==> src/rtl/u_lsu.sv <==
// Load/store unit: alignment check, single-outstanding req/gnt/rvalid data bus,
// byte-lane formatting, load extension and one-cycle writeback/exception pulses.
module u_lsu #(
    parameter int unsigned RSP_TIMEOUT = 255
) (
    input  logic        clk,
    input  logic        rstn,
    input  logic        ex_valid,
    output logic        ex_ready,
    input  logic        ex_ld,
    input  logic        ex_st,
    input  logic [2:0]  ex_funct3,
    input  logic [31:0] ex_addr,
    input  logic [31:0] ex_wdata,
    input  logic [4:0]  ex_rd_a,
    output logic        dm_req,
    output logic        dm_we,
    output logic [31:0] dm_addr,
    output logic [3:0]  dm_be,
    output logic [31:0] dm_wdata,
    input  logic        dm_gnt,
    input  logic        dm_rvalid,
    input  logic [31:0] dm_rdata,
    input  logic        dm_err,
    output logic        wb_e,
    output logic [4:0]  wb_a,
    output logic [31:0] wb_d,
    output logic        exc_misalign,
    output logic        exc_fault,
    output logic [31:0] exc_addr
);

    typedef enum logic [1:0] {IDLE, REQ, RSP} state_t;

    state_t      state, state_nx;
    logic        op_ld;
    logic [2:0]  op_f3;
    logic [31:0] op_addr;
    logic [31:0] op_wdata;
    logic [4:0]  op_rd;
    logic [7:0]  tmo_cnt;

    logic        accept;
    logic        illegal;
    logic        misalign;
    logic        tmo_hit;
    logic        in_req;
    logic [31:0] rd_shift;
    logic [31:0] ld_data;

    assign ex_ready = (state == IDLE);
    assign accept   = ex_valid & ex_ready & (ex_ld | ex_st);

    // Loads take priority when both ld and st are asserted.
    assign illegal  = ex_ld ? ((ex_funct3 == 3'b011) || (ex_funct3[2:1] == 2'b11))
                            : (ex_funct3[2] || (ex_funct3[1:0] == 2'b11));
    assign misalign = ((ex_funct3[1:0] == 2'b01) && ex_addr[0]) ||
                      ((ex_funct3[1:0] == 2'b10) && (ex_addr[1:0] != 2'b00));

    assign tmo_hit  = (tmo_cnt == 8'(RSP_TIMEOUT - 1));

    always_comb begin
        state_nx = state;
        case (state)
            IDLE: if (accept && !illegal && !misalign) state_nx = REQ;
            REQ:  if (dm_gnt) state_nx = RSP;
            RSP:  if (dm_rvalid || tmo_hit) state_nx = IDLE;
            default: state_nx = IDLE;
        endcase
    end

    always_comb begin
        rd_shift = dm_rdata >> {op_addr[1:0], 3'b000};
        case (op_f3)
            3'b000:  ld_data = {{24{rd_shift[7]}}, rd_shift[7:0]};
            3'b001:  ld_data = {{16{rd_shift[15]}}, rd_shift[15:0]};
            3'b100:  ld_data = {24'd0, rd_shift[7:0]};
            3'b101:  ld_data = {16'd0, rd_shift[15:0]};
            default: ld_data = rd_shift;
        endcase
    end

    // Bus outputs are a pure function of state and latched op, so reset drops them at once.
    assign in_req   = (state == REQ);
    assign dm_req   = in_req;
    assign dm_we    = in_req & ~op_ld;
    assign dm_addr  = in_req ? {op_addr[31:2], 2'b00} : '0;

    always_comb begin
        dm_be    = '0;
        dm_wdata = '0;
        if (in_req) begin
            case (op_f3[1:0])
                2'b00:   dm_be = 4'b0001 << op_addr[1:0];
                2'b01:   dm_be = 4'b0011 << op_addr[1:0];
                default: dm_be = 4'b1111;
            endcase
            if (!op_ld) begin
                case (op_f3[1:0])
                    2'b00:   dm_wdata = {4{op_wdata[7:0]}};
                    2'b01:   dm_wdata = {2{op_wdata[15:0]}};
                    default: dm_wdata = op_wdata;
                endcase
            end
        end
    end

    always_ff @(posedge clk or negedge rstn) begin
        if (!rstn) begin
            state        <= IDLE;
            op_ld        <= 1'b0;
            op_f3        <= '0;
            op_addr      <= '0;
            op_wdata     <= '0;
            op_rd        <= '0;
            tmo_cnt      <= '0;
            wb_e         <= 1'b0;
            wb_a         <= '0;
            wb_d         <= '0;
            exc_misalign <= 1'b0;
            exc_fault    <= 1'b0;
            exc_addr     <= '0;
        end else begin
            state        <= state_nx;
            wb_e         <= 1'b0;
            exc_misalign <= 1'b0;
            exc_fault    <= 1'b0;
            case (state)
                IDLE: begin
                    if (accept) begin
                        op_ld    <= ex_ld;
                        op_f3    <= ex_funct3;
                        op_addr  <= ex_addr;
                        op_wdata <= ex_wdata;
                        op_rd    <= ex_rd_a;
                        if (illegal) begin
                            exc_fault <= 1'b1;
                            exc_addr  <= ex_addr;
                        end else if (misalign) begin
                            exc_misalign <= 1'b1;
                            exc_addr     <= ex_addr;
                        end
                    end
                end
                REQ: begin
                    if (dm_gnt) tmo_cnt <= '0;
                end
                RSP: begin
                    if (dm_rvalid) begin
                        if (dm_err) begin
                            exc_fault <= 1'b1;
                            exc_addr  <= op_addr;
                        end else if (op_ld) begin
                            wb_e <= (op_rd != 5'd0);
                            wb_a <= op_rd;
                            wb_d <= ld_data;
                        end
                    end else if (tmo_hit) begin
                        exc_fault <= 1'b1;
                        exc_addr  <= op_addr;
                    end else begin
                        tmo_cnt <= tmo_cnt + 8'd1;
                    end
                end
                default: ;
            endcase
        end
    end

endmodule

==> config.mk <==
export PLATFORM = ihp-sg13g2
export DESIGN_NAME = u_lsu
export DESIGN_NICKNAME = d
export VERILOG_FILES = /design/src/rtl/u_lsu.sv
export SDC_FILE = /design/constraint.sdc
export NUM_CORES = 1
export LEC_CHECK = 0
export ABC_CLOCK_PERIOD_IN_PS = 1370
export BUFFER_PORTS_ARGS = -buffer_cell sg13g2_buf_2
export CORE_ASPECT_RATIO = 1.25
export CORE_MARGIN = 24
export CORE_UTILIZATION = 50
export DETAILED_ROUTE_END_ITERATION = 16
export PLACE_DENSITY_LB_ADDON = 0.3
export SETUP_SLACK_MARGIN = 0.3
export SLEW_MARGIN = 0
export SYNTH_ARGS = -nofsm -noshare
export SYNTH_HDL_FRONTEND = slang
export SYNTH_SLANG_ARGS = --single-unit
==> constraint.sdc <==
create_clock -name clk -period 1.37 [get_ports clk]
set_input_delay 0.2055 -clock clk [delete_from_list [all_inputs] [get_ports clk]]
set_output_delay 0.2055 -clock clk [all_outputs]
set_load 0.01 [all_outputs]
# Yosys cells after proc, flatten, opt, wreduce, memory -nomap -nowiden
# Index checks and enable logic that the tools add are counted.
# totals
regBits	155
input_bits	112
out_inout_bits	143
wordCells	103
# op_classes
addsub	1
n_eq_ne	21
shift	3
mux	37
n_bitwise	6
reduce_logical	22
# ops
op	count
two-way mux 32 bit	9
case mux 32 bit (2 select lines)	2
case mux 32 bit (4 select lines)	1
>> shifter 32 x 5 -> 32 bit	1
two-way mux 8 bit	3
case mux 8 bit (2 select lines)	1
two-way mux 1 bit	14
adder 8 x 1 -> 8 bit (second input constant)	1
== test 2 bit (second input constant)	4
== test 8 bit (second input constant)	1
!= test 2 bit (second input constant)	4
case mux 4 bit (2 select lines)	1
AND reduction 4 bit	2
== test 2 x 1 -> 1 bit (second input constant)	3
== test 3 bit (second input constant)	2
two-way mux 2 bit	3
!= test 3 bit (second input constant)	2
case mux 2 bit (3 select lines)	1
nonzero test 2 bit	3
AND reduction 5 bit	1
nonzero test 5 bit	1
logical AND 1 bit	4
logical NOT 2 bit	2
logical OR 1 bit	4
15 further kinds	20

# Longest topological paths before layout
# Gate-level depths: netlist of the first run.
# logic_depth
depth_word	8
mapped_depth	9
depth_no_buf	6

# Worst setup path before layout of the first run
# Ideal clock, no wire load.
# synth_path
kind	register to register
from	register tmo_cnt[1]
to	register exc_addr[10]
setup_time_ps	122
arrival_time_ps	1107
required_ps	1248
setup_slack_ps	142
path_stages_with_launch	8
n_path_buf	2
period_less_slack_ps	1228
cell_sequence	dfrbpq_1 buf_8 nand4_1 nor4_2 nor3_2 nor3_2 buf_8 mux2_1
# synth_between
elab_chain_len	3
# synth_rtl
element	line	source
from (decl)	41	logic [7:0] tmo_cnt;
from (signal assigned)	162	tmo_cnt <= tmo_cnt + 8'd1;
== test 8 bit	60	assign tmo_hit = (tmo_cnt == 8'(RSP_TIMEOUT - 1));
!= test 3 bit (no source line)	--	
AND reduction 5 bit (no source line)	--	
to (signal assigned)	138	exc_addr <= ex_addr;
to (signal assigned)	141	exc_addr <= ex_addr;
to (signal assigned)	152	exc_addr <= op_addr;
to (decl)	30	output logic [31:0] exc_addr
# Every way passes these cells.
# A chain may end at the register's enable or synchronous reset.

# Worst setup path after layout of the first run
# layout_path
from	register state[1]
to	output port dm_wdata[14]
# layout_between
elab_chain_len	2
# layout_rtl
element	line	source
from (decl)	35	state_t state, state_nx;
from (signal assigned)	124	state <= state_nx;
== test 2 x 1 -> 1 bit	84	assign in_req = (state == REQ);
two-way mux 32 bit	92	if (in_req) begin
to (decl)	20	output logic [31:0] dm_wdata,
# Every way passes these cells.

==> results.toml, run 1 <==
[pwr]
power_switching_uw = 4120
vdd_ir_drop_max_v = 0.0125
cellInternalPower_uw = 14100
power_density_nw_per_um2 = 902
power.clock.fraction = 0.275
sw_frac_of_total = 0.226
comb_pwr_share = 0.243
p_seq_frac = 0.482
p_leak_uw = 0.681

[global_routing]
maximum_number_of_pins_on_one_net_before_global_route_repair = 17
gr-usage-all-layers = 0.101
grt_first_pass_wirelength_um = 52800
antenna_found_initial = 0
grt_overflow = 0
grt_pass1_vias = 7040

[yosys]
synth.avg_cell_area_sq_um = 19.7
synth-seq-cells = 155
synthDistinctLibCells = 32
ys.flop_type = "sg13g2_dfrbpq_1"
synth.cell_area_sq_um = 14100
ys_warn_count = 1
synthCells = 718
yosysSeqAreaShare = 0.537

[run_status]
run_status = "finished with violations"
violations = "fanout limit"

[clock_network]
cts-root-to-sink-buffers = 3
clock_tree.root_cell = "sg13g2_buf_8"
tritoncts = "done"
clk-insertion-delay-late_ns = 0.37
h-tree-depth = 5
clkTransAtPathRegs_ns = 0.03
cts_inserted_buffers = 49
clock-sinks = 155

[timing]
relSlewSlack = 0.869
fanout_violations = 1
final-max-slew-violation-count = 0
worst-slew-pin-transition_ns = 0.328
fin_worst_skew_ns = 0.00679
final-hold-violation-count = 0
setup_viol = 0
fmax_mhz = 749
worst_hold_slack_ns = 0.0298
period_needed_ns = 1.34
grt_setup_unrepaired = "true"
finalCritPeriodShare = 0.975

[floorplan]
number_of_i_o_pins = 255
start_util = 0.508
nWellTaps = 0
die-width_um = 198
die_height_um = 236
die_area_sq_um = 46800
std_cell_rows = 49
core_region_area_sq_um = 27800

[min_path]
worst_hold_path.num_cells = 2
hold_class = "in -> reg"

[route]
drtAntennaViolNets = 0
detailroute.via_count = 6899
route.detailed.wl_per_inst_um = 32.3
dr.first_iter.drc_count = 430
dr.pass1.iters = 5
drt-vias-per-instance = 5.99
detail_route.wirelength_um = 37100
dr_drc_count = 0

[setup_path]
worst_ep_required_time_ns = 1.16
crit_path_max_fanout = 6
reg2regPathDepth = 11
critical_setup_path_class = "reg -> out"
timing.critical_path.to_type = "output pin"
worstSetupStartpointType = "flip-flop"
timing.critical_path.arrival_ns = 1.13

[final_layout]
layout.core_utilization = 0.726
final-seq-area_sq_um = 7610
n_antenna_cell = 0
areaGrowthSynthToFinish_pct = 43.0
drive_gt1_frac = 0.392
final_net_count = 1260
total_area_of_multi_input_combinational_cells_sq_um = 6020
finalInstanceArea_sq_um = 20200
n_fill_cell = 1167

[place]
placement.io_buffers = 252
dpl_cell_area_sq_um = 16900
gpl.final_weighted_congestion = 0.589
hpwlAfterDp_um = 28000

[run]
timing.max_cap.violations = 0
==> synth_stat cells (2+ instances only) <==
cell type | n | area share
sg13g2_inv_1 | 21 | 0.0081
sg13g2_buf_2 | 15 | 0.0096
sg13g2_buf_8 | 4 | 0.0067
sg13g2_and2_1 | 48 | 0.031
sg13g2_nor4_1 | 2 | 0.0015
sg13g2_a22oi_1 | 17 | 0.013
sg13g2_dfrbpq_1 | 155 | 0.54
sg13g2_nor2_1 | 21 | 0.011
sg13g2_and4_1 | 2 | 0.0021
sg13g2_nand2b_1 | 7 | 0.0045
sg13g2_nand4_1 | 3 | 0.0023
sg13g2_nand2_1 | 70 | 0.036
sg13g2_buf_1 | 39 | 0.020
sg13g2_o21ai_1 | 33 | 0.021
sg13g2_nand3_1 | 37 | 0.024
sg13g2_nor2b_1 | 11 | 0.0071
sg13g2_mux2_1 | 167 | 0.21
sg13g2_a21oi_1 | 42 | 0.027
sg13g2_nor3_1 | 2 | 0.0013
sg13g2_mux2_2 | 2 | 0.0028
sg13g2_or2_1 | 7 | 0.0045
sg13g2_nor3_2 | 3 | 0.0035
==> per-stage QoR <==
stage               std cells  power, uW  setup WS [ns]  TNS (ns)
global route             1151      19000        -0.0561     -1.18
floorplan                 719      10800          0.142         0
finish                   1151      18200         0.0344         0
global placement         1023      12500          0.133         0
detailed placement       1023      12600         0.0576         0
CTS                      1129      18100         0.0306         0
==> registers in the layout (all words and copies together) (netlist names) <==
register and cells:
exc_addr 32, exc_fault 1, exc_misalign 1, op_addr 32, op_f3 3, op_ld 1, op_rd 5, op_wdata 32
state 2, tmo_cnt 8, wb_a 5, wb_d 32, wb_e 1
==> metal layers <==
| metal | share of wire | global-route usage | vias to the layer above | routed length (um) |
|---|---|---|---|---|
| Metal5 | 0.0039 | 0.00143 | - | 143 |
| Metal3 | 0.41 | 0.150 | 245 | 15200 |
| Metal1 | - | - | 3476 | - |
| Metal4 | 0.044 | 0.000954 | 9 | 1620 |
| Metal2 | 0.54 | 0.266 | 3169 | 20200 |
==> logic make-up after synthesis <==
group | share of synthesized area
AOI/OAI and AO/OA | 0.0631
xor gates and xnor gates | 0.00103
buffers and inverters | 0.0455
DFF | 0.537
muxes | 0.220
other | 0.000514
and+or+nand+nor | 0.132
==> path summary, 6_finish.rpt <==
kind,startpoint,to,slack [ns]
worst max-delay path,state[1]$_DFFE_PN0P_,dm_wdata[14],0.03
worst min-delay path,ex_wdata[17],op_wdata[17]$_DFFE_PN0P_,0.03
worst max register to register,op_f3[1]$_DFFE_PN0P_,wb_d[15]$_DFFE_PN0P_,0.08
worst min register to register,wb_d[9]$_DFFE_PN0P_,wb_d[9]$_DFFE_PN0P_,0.29
max in group asynchronous,rstn,op_rd[4]$_DFFE_PN0P_,0.83
min in group asynchronous,rstn,op_addr[19]$_DFFE_PN0P_,0.09
==> critical path: stages (launching register included) <==
cell and delay (ns):
sg13g2_dfrbpq_2 0.19, sg13g2_inv_4 0.03, sg13g2_nand2_2 0.05, sg13g2_inv_2 0.04, sg13g2_nand2b_1 0.08, sg13g2_buf_8 0.10, sg13g2_buf_8 0.09, sg13g2_a21oi_1 0.07
sg13g2_buf_2 0.11
==> cell usage in the layout (no fill, tap or decap), types with 26 or more instances in the layout <==
| cell | n |
|---|---|
| sg13g2_buf_1 | 78 |
| sg13g2_buf_2 | 288 |
| sg13g2_buf_16 | 26 |
| sg13g2_nand2_1 | 68 |
| sg13g2_nand3_1 | 37 |
| sg13g2_a21oi_1 | 29 |
| sg13g2_dfrbpq_1 | 146 |
| sg13g2_o21ai_1 | 33 |
| sg13g2_buf_8 | 72 |
| sg13g2_mux2_1 | 167 |
| sg13g2_and2_1 | 47 |
==> timing repair <==
item / 4_1_cts / 5_1_grt
gates resized for setup: 116 / 61
setup endpoints to repair: 179 / 201
setup buffers: 42 / 21
hold buffers: 10 / 1
pin swaps: 26 / 15
cloned: 0 / 0
endpoints found under the hold margin: 10 / 1
==> cell type report <==
class                           instances  area share
Timing Repair Buffer                  437       0.242
Clock buffer                           49      0.0744
Tie cell                                2    0.000718
Sequential cell                       155       0.377
Multi-Input combinational cell        482       0.298
Inverter                               21     0.00709
Clock inverter                          5     0.00135
==> power by group through the flow <==
stage,logic [uW],clock network [uW],registers [uW]
detailed placement,3740,0,8830
global placement,3680,0,8800
floorplan,2040,0,8780
CTS,4220,5040,8800
finish,4420,5020,8790
global route,4770,5270,8930
Note: power is estimated with default switching activity, not from simulation.
==> run 2, diff against run 1 <==
Settings changed: CORE_UTILIZATION 50 to 35.
==> results.toml, run 2 (synthesis results as in run 1) <==
[final_layout]
drive_gt1_frac = 0.379
layout.core_utilization = 0.529
final_common_cell = "sg13g2_buf_2"
areaGrowthSynthToFinish_pct = 47.5
final_net_count = 1278
n_antenna_cell = 0
layout_common_cells = "sg13g2_buf_2 (270), sg13g2_mux2_1 (167), sg13g2_dfrbpq_1 (149), sg13g2_buf_1 (78), sg13g2_buf_8 (69)"

[clock_network]
clkTransAtPathRegs_ns = 0.03
clk-insertion-delay-late_ns = 0.37
tritoncts = "done"
cts-root-to-sink-buffers = 3
h-tree-depth = 5
clock_tree.root_cell = "sg13g2_buf_8"
cts_inserted_buffers = 49
clock-sinks = 155

[timing]
relSlewSlack = 0.872
fin_worst_skew_ns = 0.0180
fanout_violations = 1
period_needed_ns = 1.36
grt_setup_unrepaired = "true"
fmax_mhz = 737
finalCritPeriodShare = 0.990
timing.final.ws_setup_ns = 0.0136
worst-slew-pin-transition_ns = 0.322
setup_viol = 0
final-max-slew-violation-count = 0
final-hold-violation-count = 0

[min_path]
hold_class = "in -> reg"
hold_end = "op_wdata[20]$_DFFE_PN0P_"
min-delay-start = "ex_wdata[20]"
worst_hold_path.num_cells = 2

[route]
drtAntennaViolNets = 0
dr.pass1.iters = 4
detailroute.wirelength.metal4_um = 1060
detailroute.via_count = 6713
detail_route.wirelength_um = 38400
drt-vias-per-instance = 5.74
dr_drc_count = 0
dr_wl_metal3_um = 16300
wl_metal2_um = 21100
route.detailed.wl_per_inst_um = 32.9
dr.first_iter.drc_count = 370

[setup_path]
reg2reg_setup_slack_ns = 0.18
crit_path_start = "state[1]$_DFFE_PN0P_"
timing.critical_path.arrival_ns = 1.15
worst_r2r_endpoint = "exc_addr[12]$_DFFE_PN0P_"
critical_path.n_buffers_inverters = 6
worstReg2RegStart = "state[1]$_DFFE_PN0P_"
critPathMaxStageDelay_ns = 0.19
worst_ep_required_time_ns = 1.16
slowest_cell_on_the_critical_path = "sg13g2_dfrbpq_2"
crit_path_max_fanout = 7
cpLargestDelayFamily = "buffers and inverters"
timing.critical_path.to_type = "output pin"
reg2regPathDepth = 7
timing.critical_path.cells = "inv_4, nand2_2, inv_4, nand2b_1, buf_8, inv_8, buf_8, and2_1, buf_2"
critical_setup_path_class = "reg -> out"
worstSetupStartpointType = "flip-flop"

[floorplan]
die_height_um = 273
die-width_um = 228
number_of_i_o_pins = 255
start_util = 0.359
core_region_area_sq_um = 39400
die_area_sq_um = 62100
nWellTaps = 0
std_cell_rows = 58

[run_status]
violations = "fanout limit"
run_status = "finished with violations"

[global_routing]
gr-usage-all-layers = 0.0790
grt_overflow = 0
antenna_found_initial = 0
maximum_number_of_pins_on_one_net_before_global_route_repair = 17
grt_first_pass_wirelength_um = 54000
grt_pass1_vias = 6902

[pwr]
power.clock.fraction = 0.272
comb_pwr_share = 0.252
power_switching_uw = 4130
vdd_ir_drop_max_v = 0.0252
cellInternalPower_uw = 14300
p_seq_frac = 0.476
power_density_nw_per_um2 = 885
sw_frac_of_total = 0.224
p_leak_uw = 1.35

[place]
hpwlAfterDp_um = 29600
placement.io_buffers = 252
gpl.final_weighted_congestion = 0.572
pre_cts_ws_ns = -0.257

[run]
timing.max_cap.violations = 0
## run 2: cell types whose count changed in the layout (fill, tap and decap cells not counted), sizes merged
cell / before / now
dlygate4sd3: 11 / 38
buf: 475 / 466
## run 2: area by class of cell
type | count | area, sq um
Clock buffer | 49 | 1500
Clock inverter | 5 | 27.2
Fill cell | 2154 | 18500
Inverter | 21 | 145
Multi-Input combinational cell | 482 | 6050
Sequential cell | 155 | 7600
Tie cell | 2 | 14.5
Timing Repair Buffer | 455 | 5490
## run 2: repair_timing
action	CTS	global route
hold endpoints to repair	2	36
endpoints found under the setup margin	199	143
setup buffers	32	9
gates resized for setup	133	53
hold buffers	2	36
pin swaps	30	16
## run 2: power groups by stage
stage          logic (uW)  registers [uW]  clock network [uW]
2_1_floorplan        2040            8780                   0
3_3_place_gp         3760            8810                   0
3_5_place_dp         3790            8820                   0
4_1_cts              4330            8790                5090
5_1_grt              5030            8930                5320
6_report             4650            8770                5010
## run 2: how the worst max path moves through the flow
stage	cells past startpoint	endpoint	slack [ns]
3_5_place_dp	7	exc_addr[28]$_DFFE_PN0P_	-0.26
5_1_grt	9	dm_wdata[1]	-0.07
6_report	9	dm_wdata[0]	0.01
3_3_place_gp	7	exc_addr[27]$_DFFE_PN0P_	-0.27
4_1_cts	9	dm_wdata[0]	0.003
2_1_floorplan	7	exc_addr[10]$_DFFE_PN0P_	0.14
## run 2: worst register-to-register path, stage by stage, from the launching register on
cell and delay, ns:
sg13g2_dfrbpq_2 0.19, sg13g2_buf_1 0.09, sg13g2_buf_8 0.08, sg13g2_nand2b_1 0.08, sg13g2_buf_2 0.17, sg13g2_buf_1 0.17
sg13g2_mux2_1 0.19, sg13g2_mux2_1 0.11
## run 2: per-stage QoR
stage               cells  TNS, ns  hold slack, ns  power [uW]  instance area [sq um]
finish               1169        0          0.0310       18400                  20800
CTS                  1124        0        0.000294       18200                  19700
global placement     1036    -8.11           0.286       12600                  17000
detailed placement   1036    -7.91           0.294       12600                  17000
global route         1169    -1.70         0.00105       19300                  20800
floorplan             719        0           0.283       10800                  14100
## run 2: layer usage
metal   share of wire  track usage  up-vias
Metal1              -            -     3503
Metal2           0.55        0.201     3088
Metal3           0.42        0.121      120
Metal4          0.027      0.00256        2
Metal5        0.00042            0        -
